**src/rtl/apb_rr_master.sv**
```systemverilog
// apb_rr_master: two-requester APB master with round-robin arbitration.
// Each requester hands over one command through a valid/ready pulse handshake.
// The master runs the APB SETUP/ACCESS phases and returns a one-cycle
// completion pulse, with read data, to the owning requester.
// Optional feature macro: APB_TIMEOUT_EN. When defined, an ACCESS phase is
// aborted with rsp_err = 1 after TIMEOUT_CYCLES cycles without pready.
module apb_rr_master #(
    parameter int unsigned ADDR_WIDTH     = 10,
    parameter int unsigned DATA_WIDTH     = 32,
    parameter int unsigned TIMEOUT_CYCLES = 16
) (
    input  logic                    pclk,
    input  logic                    PRESETn,
    input  logic [1:0]              req_valid,
    input  logic [1:0]              req_write,
    input  logic [2*ADDR_WIDTH-1:0] req_addr,
    input  logic [2*DATA_WIDTH-1:0] req_wdata,
    output logic [1:0]              req_ready,
    output logic [1:0]              rsp_done,
    output logic [DATA_WIDTH-1:0]   rsp_rdata,
    output logic                    rsp_err,
    output logic [ADDR_WIDTH-1:0]   paddr,
    output logic                    pwrite,
    output logic                    psel,
    output logic                    penable,
    output logic [DATA_WIDTH-1:0]   pwdata,
    input  logic [DATA_WIDTH-1:0]   prdata,
    input  logic                    pready
);

    typedef enum logic [1:0] {StIdle, StSetup, StAccess} state_e;

    state_e state;
    logic   owner;       // requester whose transfer is in flight
    logic   last_owner;  // requester served most recently; loses the next tie

    // A single requester wins outright; on a tie the one not served last wins.
    function automatic logic pick(input logic [1:0] v, input logic last);
        return (v == 2'b11) ? ~last : v[1];
    endfunction

    logic                  arb_any;
    logic                  win;
    logic [ADDR_WIDTH-1:0] win_addr;
    logic [DATA_WIDTH-1:0] win_wdata;
    logic                  win_write;

    assign arb_any = |req_valid;

`ifdef APB_TIMEOUT_EN
    localparam int unsigned CntW = $clog2(TIMEOUT_CYCLES + 1);

    logic [CntW-1:0] tmo_cnt;
    logic [CntW-1:0] tmo_cnt_inc;
    logic            tmo_hit;

    assign tmo_cnt_inc = tmo_cnt + 1'b1;
    assign tmo_hit     = (tmo_cnt_inc == CntW'(TIMEOUT_CYCLES));
`endif

    // Winner selection and payload mux; in ACCESS the owner of the finishing
    // transfer becomes the new last_owner, so arbitrate against it directly.
    always_comb begin
        win       = (state == StAccess) ? pick(req_valid, owner) : pick(req_valid, last_owner);
        win_addr  = win ? req_addr[2*ADDR_WIDTH-1:ADDR_WIDTH] : req_addr[ADDR_WIDTH-1:0];
        win_wdata = win ? req_wdata[2*DATA_WIDTH-1:DATA_WIDTH] : req_wdata[DATA_WIDTH-1:0];
        win_write = win ? req_write[1] : req_write[0];
    end

    // Main FSM with registered APB and response outputs.
    always_ff @(posedge pclk or negedge PRESETn) begin
        if (!PRESETn) begin
            state      <= StIdle;
            owner      <= 1'b0;
            last_owner <= 1'b1;
            psel       <= 1'b0;
            penable    <= 1'b0;
            pwrite     <= 1'b0;
            paddr      <= '0;
            pwdata     <= '0;
            req_ready  <= '0;
            rsp_done   <= '0;
            rsp_rdata  <= '0;
            rsp_err    <= 1'b0;
`ifdef APB_TIMEOUT_EN
            tmo_cnt    <= '0;
`endif
        end else begin
            req_ready <= '0;
            rsp_done  <= '0;
            case (state)
                StIdle: begin
                    if (arb_any) begin
                        paddr     <= win_addr;
                        pwdata    <= win_wdata;
                        pwrite    <= win_write;
                        owner     <= win;
                        req_ready <= win ? 2'b10 : 2'b01;
                        psel      <= 1'b1;
                        penable   <= 1'b0;
                        state     <= StSetup;
                    end
                end
                StSetup: begin
                    penable <= 1'b1;
                    state   <= StAccess;
`ifdef APB_TIMEOUT_EN
                    tmo_cnt <= '0;
`endif
                end
                StAccess: begin
                    if (pready) begin
                        rsp_rdata  <= pwrite ? '0 : prdata;
                        rsp_done   <= owner ? 2'b10 : 2'b01;
                        rsp_err    <= 1'b0;
                        last_owner <= owner;
                        penable    <= 1'b0;
                        if (arb_any) begin
                            // Back-to-back: go straight to SETUP with psel held.
                            paddr     <= win_addr;
                            pwdata    <= win_wdata;
                            pwrite    <= win_write;
                            owner     <= win;
                            req_ready <= win ? 2'b10 : 2'b01;
                            state     <= StSetup;
                        end else begin
                            psel  <= 1'b0;
                            state <= StIdle;
                        end
`ifdef APB_TIMEOUT_EN
                    end else if (tmo_hit) begin
                        // Abort; never chains into a back-to-back transfer.
                        rsp_rdata  <= '0;
                        rsp_done   <= owner ? 2'b10 : 2'b01;
                        rsp_err    <= 1'b1;
                        last_owner <= owner;
                        psel       <= 1'b0;
                        penable    <= 1'b0;
                        state      <= StIdle;
                    end else begin
                        tmo_cnt <= tmo_cnt_inc;
`endif
                    end
                end
                default: begin
                    psel    <= 1'b0;
                    penable <= 1'b0;
                    state   <= StIdle;
                end
            endcase
        end
    end

endmodule
```
**config.mk**
```make
export PLATFORM = asap7
export DESIGN_NAME = apb_rr_master
export DESIGN_NICKNAME = d
export VERILOG_FILES = /design/src/rtl/apb_rr_master.sv
export SDC_FILE = /design/constraint.sdc
export NUM_CORES = 1
export LEC_CHECK = 0
export BUFFER_PORTS_ARGS = -buffer_cell BUFx2_ASAP7_75t_R
export CAP_MARGIN = 40
export CORE_MARGIN = 1
export CORE_UTILIZATION = 51
export CORNER = BC
export DETAILED_ROUTE_END_ITERATION = 7
export PLACE_DENSITY_LB_ADDON = 0.15
export SETUP_SLACK_MARGIN = 2.0
export SKIP_LAST_GASP = 1
export SLEW_MARGIN = 0
export SYNTH_ARGS = -nofsm -noshare
export SYNTH_HDL_FRONTEND = slang
export SYNTH_SLANG_ARGS = --single-unit
```
**constraint.sdc**
```tcl
# times in ps, capacitances in fF
create_clock -name pclk -period 380 [get_ports pclk]
set_clock_uncertainty 20 [all_clocks]
set_input_delay 19 -clock pclk [delete_from_list [all_inputs] [get_ports pclk]]
set_output_delay 19 -clock pclk [all_outputs]
set_load 5 [all_outputs]
```
==> flow_metrics.env <==
export IMPL_yosysTopAreaCell="DFFASRHQNx1"
export IMPL_ys_flop_type="DFFASRHQNx1"
export IMPL_m4WireLength_um=459
export IMPL_hold_viol=20
export IMPL_use_m4_pct=5.91
export IMPL_drv_cap=0
export IMPL_yosysTopAreaCellShare_pct=59.4
export IMPL_wl_m2_um=552
export IMPL_nNetsFinal=1033
export IMPL_syn_cell_area_um2=53.6
export IMPL_synth_compound_area_share_pct=21.4
export IMPL_synth_comb_area_leader="compound AO/OA/AOI/OAI gates"
export IMPL_ios=205
export IMPL_fmax_mhz=3500
export IMPL_slew_headroom_pct=62.4
export IMPL_busiest_layer="M3"
export IMPL_final_setup_tns_ps=0
export IMPL_status="complete, but fails checks"
export IMPL_ctsHtreeMaxLevel=3
export IMPL_cp_start_kind="flip-flop"
export IMPL_gp_congestion=0.550
export IMPL_critPathRequiredTime_ps=397
export IMPL_grt_first_pass_wirelength_um=2690
export IMPL_synthSimpleGateAreaFrac_pct=7.24
export IMPL_grtUsagem3_pct=30.5
export IMPL_yosysMostFrequentCell="INVx1"
export IMPL_layout_min_cycle_time_ps=286
export IMPL_first_global_vias=5259
export IMPL_grt_overflow=0
export IMPL_cts_tree="done"
export IMPL_slew_viol_final=0
export IMPL_path_max_fanout=24
export IMPL_synth_area_top_cells="DFFASRHQNx1 (59%), AO222x2 (14%), INVx1 (6.9%)"
export IMPL_die_x_um=12.2
export IMPL_root_buffer="BUFx2"
export IMPL_critPathKind="flip-flop to flip-flop"
export IMPL_post_route_period_util_pct=75.3
export IMPL_grt_util_m2_pct=26.6
export IMPL_synth_common_cells="INVx1 (85), DFFASRHQNx1 (84), AO222x2 (43)"
export IMPL_async_flop_share_pct=100
export IMPL_routedWlPerCell_um=2.53
export IMPL_dpl_hpwl_um=1030
export IMPL_vias=6839
export IMPL_drc=0
export IMPL_insertion_delay_ps=50
export IMPL_worst_pin_slew_ps=120
export IMPL_violations="negative hold slack"
export IMPL_synth_seq_cells=84
export IMPL_antenna_cells=0
export IMPL_synth_warning_count=1
export IMPL_peakVddDrop_uv=8770
export IMPL_via_per_inst=6.92
export IMPL_cts_setup_buffers=0
export IMPL_m3WireLength_um=1250
export IMPL_layout_setup_ws_ps=93.9
export IMPL_seq_area_frac_synth_pct=59.4
export IMPL_start_util_pct=52.5
export IMPL_syn_inst=325
export IMPL_p_leak_nw=45.1
export IMPL_hp_class="primary input to flip-flop"
export IMPL_cts_max_path_buffers=2
export IMPL_grt_util_all_layers_pct=14.5
export IMPL_rsz0062_at_grt="no"
export IMPL_power_density_mw_per_mm2=21200
export IMPL_grt_max_degree=46
export IMPL_cts_buffers=9
export IMPL_core_area_um2=102
export IMPL_die_area_um2=150
export IMPL_cts_sinks=84
export IMPL_synth_xor_area_share_pct=0
export IMPL_core_rowCount=37
export IMPL_synth_avg_cell_area_um2=0.165
export IMPL_drt_pass1_iterations=4
export IMPL_clkTransAtPathRegs_ps=30
export IMPL_syn_to_final_growth_pct=80.7
export IMPL_place_ws_ps=138
export IMPL_routed_wl_um=2500
export IMPL_whs_ps=-21.7
export IMPL_worst_setup_path_end_kind="flip-flop"
export IMPL_fp_dieH_um=12.2
export IMPL_drt_iter0_drc=182
export IMPL_setup_viol=0
export IMPL_synth_fa_ha_area_share_pct=0
export IMPL_drive_above_1_share_pct=63.8
export IMPL_synthDistinctLibCells=24
export IMPL_detail_route_antenna_nets=0
export IMPL_worstPathArrival_ps=303
export IMPL_io_buffer_count=203
==> kinds of logic after synthesis <==
family,Yosys count
AOI/OAI and AO/OA,84
other,2
buffers and inverters,111
DFF,84
and+or+nand+nor,44
==> repair_timing <==
item,in CTS,in global routing
gates resized for setup,0,0
endpoints found under the hold margin,102,77
hold buffers,138,167
==> metal layers <==
layer,up-vias,part of all wire [%]
M4,231,18
M5,4,9.1
M3,1054,50
M1,2206,-
M2,3342,22
M7,-,0.16
M6,2,0
==> power breakdown <==
group / total [W] / internal, W / switching, W
Sequential: 0.000623 / 0.000541 / 0.0000820
Clock: 0.000214 / 0.000100 / 0.000114
Combinational: 0.00122 / 0.000547 / 0.000669
Total: 0.00205 / 0.00119 / 0.000865
==> final timing paths <==
path                                   startpoint                         to  slack, ps  cells after the start
min                                 req_wdata[11]     pwdata[11]$_DFFE_PN0P_        -22                      3
max reg2reg                  state[0]$_DFFE_PN0P_     pwdata[31]$_DFFE_PN0P_         94                      6
max in group asynchronous                 PRESETn     last_owner$_DFFE_PN1P_        288                      7
max                          state[0]$_DFFE_PN0P_     pwdata[31]$_DFFE_PN0P_         94                      6
min in group asynchronous                 PRESETn  rsp_rdata[25]$_DFFE_PN0P_         11                      6
min reg2reg                last_owner$_DFFE_PN1P_     last_owner$_DFFE_PN1P_         27                      1
==> flip-flops by register name (all words and copies together), names as in the netlist <==
| register | cells |
|---|---|
| last_owner | 1 |
| owner | 1 |
| paddr | 10 |
| psel | 1 |
| pwdata | 32 |
| pwrite | 1 |
| req_ready | 2 |
| rsp_done | 2 |
| rsp_rdata | 32 |
| state | 2 |
==> area by class of cell <==
class	count	area, um^2
Fill cell	229	5.16
Inverter	87	3.85
Multi-Input combinational cell	128	15.4
Timing Repair Buffer	515	38.2
Tie cell	85	3.72
Tap cell	74	2.16
Clock buffer	15	1.66
Sequential cell	84	31.8
==> worst max-delay path: stages (launching register included) <==
cell	delay, ps
DFFASRHQNx1	70
OA21x2	27
NAND2x1	54
BUFx3	41
AO222x2	26
BUFx2	14
BUFx2	13
==> metrics by stage <==
step / util, % / cells / area, um^2 / hold WS, ps / total power, W
6_report: 94.9 / 988 / 96.8 / -21.7 / 0.00205
3_3_place_gp: 70.6 / 664 / 72.0 / 17.2 / 0.00152
4_1_cts: 82.4 / 818 / 84.0 / -30.4 / 0.00185
5_1_grt: 94.9 / 988 / 96.8 / -24.6 / 0.00209
3_5_place_dp: 70.9 / 665 / 72.3 / 13.9 / 0.00153
2_1_floorplan: - / 408 / 57.2 / -26.8 / 0.00130
==> cells in the final DEF, fill, tap and decap left out, types with 2 or more instances in the layout <==
cell | synthesis | routed
AND2x2 | 3 | 3
AND3x1 | 35 | 35
AO21x1 | 35 | 35
AO222x2 | 43 | 43
AOI21x1 | 2 | 2
BUFx12 | 0 | 2
BUFx2 | 14 | 518
BUFx3 | 3 | 3
BUFx8 | 0 | 4
DFFASRHQNx1 | 84 | 84
INVx1 | 85 | 85
OR2x2 | 2 | 2
TIEHIx1 | 1 | 84
(Power assumes the default switching activity.)
